--- src/rtl/checker_pkg.sv ---
// ---------------------------------------------------------------------------
// checker_pkg: shared types for the store-sequence checker.
// Rev 1.0
// ---------------------------------------------------------------------------
`default_nettype none

package checker_pkg;

  typedef enum logic [1:0] {
    IDLE = 2'd0,
    RUN  = 2'd1,
    PASS = 2'd2,
    FAIL = 2'd3
  } state_t;

  typedef enum logic [1:0] {
    FC_NONE     = 2'd0,
    FC_MISMATCH = 2'd1,
    FC_TIMEOUT  = 2'd2,
    FC_EMPTY    = 2'd3
  } fail_code_t;

  // Counter must hold 0..DEPTH inclusive.
  function automatic int cnt_width(input int depth);
    return $clog2(depth) + 1;
  endfunction

endpackage

`default_nettype wire

--- src/rtl/checker_exp_table.sv ---
// ---------------------------------------------------------------------------
// checker_exp_table: expected (address, data) table with fill count.
// Rev 1.0
// ---------------------------------------------------------------------------
`default_nettype none

module checker_exp_table
  import checker_pkg::*;
#(
  parameter int ADDR_W = 32,
  parameter int DATA_W = 32,
  parameter int DEPTH  = 8,
  parameter int IDX_W  = $clog2(DEPTH),
  parameter int CNT_W  = cnt_width(DEPTH)
) (
  input  logic              clk,
  input  logic              reset,
  input  logic              clr_i,
  input  logic              we_i,
  input  logic [ADDR_W-1:0] wr_addr_i,
  input  logic [DATA_W-1:0] wr_data_i,
  input  logic [IDX_W-1:0]  rd_idx_i,
  output logic [ADDR_W-1:0] rd_addr_o,
  output logic [DATA_W-1:0] rd_data_o,
  output logic [CNT_W-1:0]  count_o,
  output logic              full_o
);

  logic [ADDR_W-1:0] addr_q [DEPTH];
  logic [DATA_W-1:0] data_q [DEPTH];
  logic [CNT_W-1:0]  count_q;
  logic              w_push;

  assign full_o  = (count_q == CNT_W'(DEPTH));
  assign w_push  = we_i && !full_o;
  assign count_o = count_q;

  always_ff @(posedge clk) begin
    if (reset || clr_i) begin
      count_q <= '0;
    end else if (w_push) begin
      count_q <= count_q + CNT_W'(1);
    end
  end

  // Entry storage needs no reset: only indices below count_q are ever read.
  always_ff @(posedge clk) begin
    if (w_push) begin
      addr_q[count_q[IDX_W-1:0]] <= wr_addr_i;
      data_q[count_q[IDX_W-1:0]] <= wr_data_i;
    end
  end

  assign rd_addr_o = addr_q[rd_idx_i];
  assign rd_data_o = data_q[rd_idx_i];

endmodule

`default_nettype wire

--- config.mk ---
export PLATFORM = ihp-sg13g2
export DESIGN_NAME = checker_exp_table
export DESIGN_NICKNAME = d
export VERILOG_FILES = /design/src/rtl/checker_pkg.sv /design/src/rtl/checker_exp_table.sv
export SDC_FILE = /design/constraint.sdc
export NUM_CORES = 1
export LEC_CHECK = 0
export ABC_AREA = 1
export BUFFER_PORTS_ARGS = -buffer_cell sg13g2_buf_1
export CAP_MARGIN = 15
export CORE_MARGIN = 24
export CORE_UTILIZATION = 35
export CTS_CLUSTER_SIZE = 5
export DETAILED_ROUTE_END_ITERATION = 8
export GPL_TIMING_DRIVEN = 0
export HOLD_SLACK_MARGIN = 0.12
export SLEW_MARGIN = 30
export SYNTH_ARGS = -nofsm -noshare
export SYNTH_HDL_FRONTEND = slang
export SYNTH_SLANG_ARGS = --single-unit
--- constraint.sdc ---
create_clock -name clk -period 2.3 [get_ports clk]
set_input_delay 0.23 -clock clk [delete_from_list [all_inputs] [get_ports clk]]
set_output_delay 0.23 -clock clk [all_outputs]
set_load 0.02 [all_outputs]
Word level (Yosys, flattened, before mapping)
Memories as Yosys holds them, arrays and structs flattened.
Index checks and enable logic that the tools add are counted.
{"block": "word_totals", "elab_cells": 10, "mem_bits_rw": 512, "mem_count": 2, "reg_bits": 4, "output_inout_bits": 69}
{"name": "addr_q", "words": 8, "width": 32, "read_ports": 1, "rd_ports_with_merged_regs": 0, "write_ports": 1, "line": "checker_exp_table.sv:29", "source": "logic [ADDR_W-1:0] addr_q [DEPTH];"}
{"name": "data_q", "words": 8, "width": 32, "read_ports": 1, "rd_ports_with_merged_regs": 0, "write_ports": 1, "line": "checker_exp_table.sv:30", "source": "logic [DATA_W-1:0] data_q [DEPTH];"}
{"block": "classes", "reduce_logical": 3, "addsub": 1, "eq_ne": 1, "n_mux": 2}
{"cell": "4-bit by 1-bit adder with 4-bit output, second input constant", "n": 1}
{"cell": "4-bit equality test, second input constant", "n": 1}
{"cell": "1-bit 2-to-1 mux", "n": 2}
{"cell": "1-bit logical AND", "n": 1}
{"cell": "1-bit zero test", "n": 1}
{"cell": "1-bit logical OR", "n": 1}

Depth between registers and ports, before layout
Gate-level depths: netlist (run 1).
{"block": "depth", "ltp_word": 5, "ltp_mapped": 9}

Worst setup path before layout (run 1)
OpenSTA, ideal clock, no wires.
{"block": "synth_path", "kind": "input -> output", "from": "input rd_idx_i[2]", "to": "output rd_data_o[10]", "t_arrival_ps": 804, "setup_slack_ps": 1266, "stages": 9, "cell_sequence": "buf_8 > inv_4 > buf_8 > buf_2 > nand2_1 > nand3_1 > nand2_1 > nand2_1 > nand2_1"}
{"block": "synth_via", "elab_chain_len": 1}
{"element": "start, declared", "line": "checker_exp_table.sv:22", "source": "input logic [IDX_W-1:0] rd_idx_i,"}
{"element": "memory read 8 x 32 bit"}
{"element": "end, declared", "line": "checker_exp_table.sv:24", "source": "output logic [DATA_W-1:0] rd_data_o,"}
Every way passes these cells.

Worst setup path in the final report (run 1)
{"block": "layout_path", "from": "input rd_idx_i[2]", "to": "output rd_data_o[31]"}
The elaborated chain is that of the path after synthesis.

==> metrics, run 1 <==
Switch Pwr 0.00467 W; area overhead of the layout relative to synthesis 25.2%; GP Congestion 0.489; Pleak 5170 nW; cell with the biggest individual delay on the critical path sg13g2_buf_1; Pre-antenna DRT Iters 5; average footprint of a synthesized cell 14.6 um2; cell repeated most along the worst path sg13g2_nand2_1; Worst EP required 2.07 ns; cell area after layout 60900 um2; pins over their fanout limit 1; power per standard cell area 434 nW/um2; deepest clock path buffer count 3; placed inst area 54900 um2; DRC Markers 0; clk slew on worst S/H paths 0.02 ns; Chip Width ~420 um; Max transition margin 0.692; worst-case register-to-register setup slack between 0.2 and 0.25 ns; sequential-to-total area share from yosys stat 0.519; detailed-route vias per instance 5.23; share of Yosys cell area claimed by the top area cell type 0.519; number of placement rows 98; Unique masters post-synth 21; biggest area contributors in the synthesized netlist sg13g2_dfrbpq_1 (52%), sg13g2_nand2_1 (17%), sg13g2_o21ai_1 (8.4%), sg13g2_inv_1 (4.4%), sg13g2_buf_4 (3.3%); worst hold path type input pin to flop; CP arrival between 1.5 and 2 ns; tap cell count 0; Fmax achieved 475 MHz; Die Height 421 um; starting density of the core 0.353; DRT Wirelength 117 mm; clock tree from TritonCTS done; setup repair after global routing missed its margin false; total power draw about 0.026 W; number of H-tree branching levels 4; share of cells above drive strength 1 0.0829; gr ovfl total 0; iteration-0 DRC count of the detailed router roughly 1100; number of placed instances, taps included 4191; residual antenna-violating net count after detailed routing 0; area of the placeable core roughly 140000 um2; combinational share of power 0.068; min Tclk post-route 2.11 ns; NumNets Final 4392; estimated wirelength of the detail-placed design 92.7 mm; port buffer count around 140; CP startpoint kind input pin; setup slack after layout 0.193 ns; global-route wire length before repair 174 mm; count of final max-slew check failures 0; flops & latches, synth 516; top post-synthesis cells by count sg13g2_nand2_1 (1142), sg13g2_dfrbpq_1 (516), sg13g2_o21ai_1 (450), sg13g2_inv_1 (389), sg13g2_nor2_1 (134); clock sink count around 520; Worst IR Drop VDD 14.8 mV; setup skew after layout just over 0.008 ns; final clock period utilization by the worst path 0.916; count of filler cells inserted in the layout 8455; final non-filler cell total around 4300; number of warnings issued by yosys 1; cell at the root of the clock tree sg13g2_buf_16; switching fraction of total power 0.177; die footprint 177000 um2; most frequent cell after synthesis sg13g2_nand2_1; number of global-route vias before repair 23203; largest area contributor in the synthesized netlist sg13g2_dfrbpq_1; synthesized cell area 48700 um2; part of the total power dissipated in the clock network 0.435; type of the worst setup path input pin to output port; violated checks max-fanout violations; antenna violations before repair 0; predominant post-synthesis flop cell sg13g2_dfrbpq_1; Synth Instances 3329; sequential group share of total power 0.498; clock insertion delay at the later pin of the skew report 0.35 ns; Internal 0.0218 W; number of ports placed on the die boundary 140; slew at the pin closest to its max-slew limit 0.772 ns; number of inserted diodes 0; critical path cell sequence buf_8, buf_8, buf_1, buf_4, buf_1, nand2_1, nand3_1, nand2_1, nand2_1, nand2_1, buf_1; global routing usage summed across all routing layers 0.0860; mean routed wirelength per cell 27.1 um; critical path fanouts, max 8; final count of negative-setup-slack endpoints 0; setup slack after placement approximately 0.15 ns; final hold viol count 0; max-cap check violation count 0; final total negative setup slack 0 ns; status finished with violations; endpoint class of the critical path output port; maximum number of pins on one net before global-route repair 17; total CTS buffers 121; count of vias placed by the detailed router about 23000; worst stage delay on the critical path 0.41 ns
-- critical path, delay by kind of cell --
kind | cells | cell delay (ns)
buffers and inverters | 6 | 1.20
AND/OR/NAND/NOR | 5 | 0.44
-- final timing paths --
path | startpoint | end | cells after the start
worst max-delay path | rd_idx_i[2] | rd_data_o[31] | 11
worst min-delay path | wr_data_i[4] | data_q[7][4] | 3
worst max register to register | count_o[1] | data_q[0][29] | 10
worst min register to register | addr_q[6][1] | addr_q[6][1] | 2
-- metal layers --
layer / wire, um / track usage
Metal3: 54400 / 0.147
Metal2: 60100 / 0.202
Metal5: 10 / 0
Metal4: 2670 / 0.000259
-- state kept, by name, summed over array words and instances (netlist names) --
register and flops:
data_q 256, addr_q 256, count_o 4
-- placed cells by master (no fill, tap or decap) --
cell type	instances
sg13g2_inv_1	390
sg13g2_o21ai_1	450
sg13g2_nand3_1	129
sg13g2_inv_2	1
sg13g2_dfrbpq_1	516
sg13g2_nand2b_1	130
sg13g2_buf_4	111
sg13g2_buf_16	142
sg13g2_tiehi	516
sg13g2_nor2b_2	1
sg13g2_buf_1	360
sg13g2_dlygate4sd3_1	7
sg13g2_nor2_2	3
sg13g2_buf_8	36
sg13g2_inv_4	2
sg13g2_nor2_1	134
sg13g2_nor2b_1	64
sg13g2_buf_2	45
sg13g2_nor3_1	2
sg13g2_a21oi_1	130
sg13g2_nand2_1	1142
sg13g2_nand2_2	18
-- stage by stage --
stage / util / hold slack [ns]
after CTS: 0.442 / 0.124
final: 0.442 / 0.201
after detailed placement: 0.398 / 0.277
after floorplan: - / 0.264
after global routing: 0.442 / 0.147
after global placement: 0.387 / 0.274
-- logic make-up (layout without fill, tap and decap cells) --
logic type,count (synthesis),after routing,synth area share
other,1,516,0.000149
AOI/OAI and AO/OA,580,580,0.108
buffers and inverters,609,1094,0.117
DFF,516,516,0.519
and+or+nand+nor,1623,1623,0.256
-- power groups by stage --
stage	combinational [W]	sequential, W	clock, W
floorplan	0.00123	0.0132	0
global placement	0.00166	0.0132	0
detailed placement	0.00177	0.0132	0
CTS	0.00179	0.0132	0.0115
global route	0.00203	0.0132	0.0119
finish	0.00179	0.0132	0.0115
-- final cells by class --
cell class                 count  area [um2]  area share
timing repair buffer         354        2630      0.0432
clock buffer                 130        5880      0.0964
multi-input combinational   2203       17700       0.291
clock inverter                 1        5.44   0.0000893
sequential                   516       25300       0.415
buffer                       217        3530      0.0579
inverter                     392        2150      0.0352
tie                          516        3740      0.0615
-- timing repair --
action                    4_1_cts  5_1_grt
hold buffers                    7        0
gates resized for setup         0        0
hold endpoints to repair       13        0
setup buffers                   0        0
Note: power is estimated with default switching activity, not from simulation.
==> run 2: changes to the inputs <==
Settings changed: CELL_PAD_IN_SITES_DETAIL_PLACEMENT from default to 1, CELL_PAD_IN_SITES_GLOBAL_PLACEMENT from default to 2, CORE_MARGIN 24 to 25, PLACE_DENSITY_LB_ADDON from default to 0.1.
==> run 2 against run 1 <==
The flow still finishes with violations (max-fanout violations). Highest routed layer unchanged. Global-route usage grew 0.96 points. Via count shrank 1.1%. Sequential power is essentially flat.
==> metrics, run 2 (synthesis gave the netlist of run 1 again) <==
status finished with violations; violated checks max-fanout violations; top library cells by usage in the layout, fill and taps aside sg13g2_nand2_1 (1142), sg13g2_dfrbpq_1 (516), sg13g2_tiehi (516), sg13g2_o21ai_1 (450), sg13g2_inv_1 (390); part of the total power dissipated in the clock network 0.436 (about the same); area of the placeable core 138000 um2 (-0.13%); clock insertion delay at the later pin of the skew report 0.35 ns (about the same); type of the worst setup path input pin to output port; number of global-route vias before repair 24205 (+4.3%); clock tree from TritonCTS done; area overhead of the layout relative to synthesis 25.0%; global routing usage summed across all routing layers 0.0956 (+0.00963); WHS Endpoint data_q[7][1]; terminus of the critical flop-to-flop path data_q[0][30]; count of buffers added by post-CTS timing repair for setup 0 (unchanged); deepest clock path buffer count 3 (unchanged); estimated wirelength of the detail-placed design 104 mm (+12%); number of inserted diodes 0 (unchanged); most common library cell in the layout ignoring fill and taps sg13g2_nand2_1; detailed-route vias per instance 5.18 (-1.0%); GP Congestion 0.484 (-1.0%); combinational share of power 0.068 (about the same); maximum number of pins on one net before global-route repair 17 (unchanged); clock sink count 516 (unchanged); global-route wire length before repair 191 mm (+9.8%); FF+latch area 25300 um2 (unchanged); starting density of the core 0.353 (+0.000455); Worst R2R Path Depth 10 (unchanged); number of placement rows 98 (unchanged); Internal 0.0218 W (about the same); cell at the root of the clock tree sg13g2_buf_16; worst-case register-to-register setup slack 0.21 ns (-0.02 ns); critical path fanouts, max 8 (unchanged); count of filler cells inserted in the layout 9798 (+16%); count of vias placed by the detailed router 22380 (-1.1%); iteration-0 DRC count of the detailed router 864 (-18%); Pre-antenna DRT Iters 4 (-1); Fmax achieved 471 MHz (-0.76%); worst hold path depth 3 (unchanged); final total negative setup slack 0 ns (unchanged); min Tclk post-route 2.12 ns (+0.0161 ns); Pleak 4790 nW (-7.3%); pins over their fanout limit 1 (unchanged); placed inst area 54900 um2 (unchanged); Worst IR Drop VDD 30.1 mV (+100%); Worst EP required 2.07 ns (about the same); share of cells above drive strength 1 0.0840 (+0.00102); power per standard cell area 437 nW/um2 (+0.58%); tap cell count 0 (unchanged); slew at the pin closest to its max-slew limit 0.901 ns (+0.129 ns); sequential group share of total power 0.495 (-0.003); hold path startpoint wr_data_i[1]; worst hold path type input pin to flop; total CTS buffers 121 (unchanged); endpoint class of the critical path output port; number of ports placed on the die boundary 140 (unchanged); mean routed wirelength per cell 30.5 um (+12%); final count of negative-setup-slack endpoints 0 (unchanged); switching fraction of total power 0.180 (+0.00378); count of final max-slew check failures 0 (unchanged); Max transition margin 0.641 (-0.0515); final clock period utilization by the worst path 0.923 (+0.00700); post-route worst hold slack 0.205 ns (+0.00467 ns); die footprint 179000 um2 (+0.95%); setup skew after layout 0.00734 ns (-0.000949 ns); residual antenna-violating net count after detailed routing 0 (unchanged); DRT Wirelength 132 mm (+12%); Die Height 423 um (+0.48%); CP arrival 1.89 ns (about the same); number of H-tree branching levels 4 (unchanged); combined area of the multi-input logic cells 17700 um2 (unchanged); DRC Markers 0 (unchanged); setup repair after global routing missed its margin false; cell area after layout 60800 um2 (-0.12%); clk slew on worst S/H paths 0.02 ns (about the same); final hold viol count 0 (unchanged); NumNets Final 4387 (-0.11%); CP startpoint kind input pin; antenna violations before repair 0 (unchanged); Switch Pwr 0.00479 W (+2.6%); port buffer count 137 (unchanged); Chip Width 423 um (+0.48%); max-cap check violation count 0 (unchanged); gr ovfl total 0 (unchanged); worst r2r src count_o[1]
## run 2: cell count changes in the layout (fill, tap and decap cells not counted)
cell / previous run / this run
sg13g2_dlygate4sd3_1: 7 / 2
sg13g2_buf_1: 360 / 356
sg13g2_buf_2: 45 / 49
## run 2: through the flow
stage                     utilization  setup WS (ns)  cells  total power (W)
after floorplan                     -           1.27   3844           0.0144
final                           0.442          0.177   4324           0.0266
after global placement          0.388          0.428   3981           0.0149
after global routing            0.442        0.00336   4324           0.0273
after CTS                       0.442        0.00656   4324           0.0267
after detailed placement        0.399         0.0215   4191           0.0151
## run 2: worst max path at each step
stage	start	to	slack (ns)	depth (start not counted)
after floorplan	rd_idx_i[2]	rd_data_o[10]	1.27	9
after global placement	rd_idx_i[1]	rd_addr_o[26]	0.43	6
after detailed placement	rd_idx_i[0]	rd_addr_o[25]	0.02	11
after CTS	rd_idx_i[0]	rd_addr_o[25]	0.007	11
after global routing	rd_idx_i[2]	rd_data_o[31]	0.003	11
final	rd_idx_i[2]	rd_addr_o[24]	0.18	12
## run 2: routing by layer
layer	wire [um]	global-route usage	vias up
Metal1	-	-	12202
Metal2	69300	0.225	10045
Metal3	60700	0.162	129
Metal4	1760	0.000305	4
Metal5	13	0	-
## run 2: repair_timing
| action | 4_1_cts | 5_1_grt |
|---|---|---|
| endpoints found under the setup margin | 0 | 5 |
| gates resized for setup | 0 | 4 |
| endpoints found under the hold margin | 1 | 0 |
| hold buffers | 2 | 0 |
## run 2: power groups by stage
stage	clock network (W)	logic (W)	registers (W)
after floorplan	0	0.00123	0.0132
after global placement	0	0.00171	0.0132
after detailed placement	0	0.00183	0.0132
after CTS	0.0117	0.00184	0.0132
after global routing	0.0121	0.00209	0.0132
final	0.0116	0.00182	0.0132
## run 2: area by class of cell
cell class	count	share of cell area
sequential	516	0.415
buffer	217	0.0580
timing repair buffer	349	0.0420
clock buffer	130	0.0966
clock inverter	1	0.0000895
inverter	392	0.0353
multi-input combinational	2203	0.291
tie	516	0.0615
## run 2: critical path, stage by stage
cell and delay (ns):
sg13g2_buf_8 0.08, sg13g2_inv_4 0.04, sg13g2_buf_8 0.07, sg13g2_buf_1 0.44, sg13g2_buf_4 0.25, sg13g2_buf_1 0.22, sg13g2_nand2b_1 0.10, sg13g2_nand2_1 0.06
sg13g2_nand2_1 0.07, sg13g2_nand2_1 0.11, sg13g2_nand2_1 0.09, sg13g2_buf_1 0.13
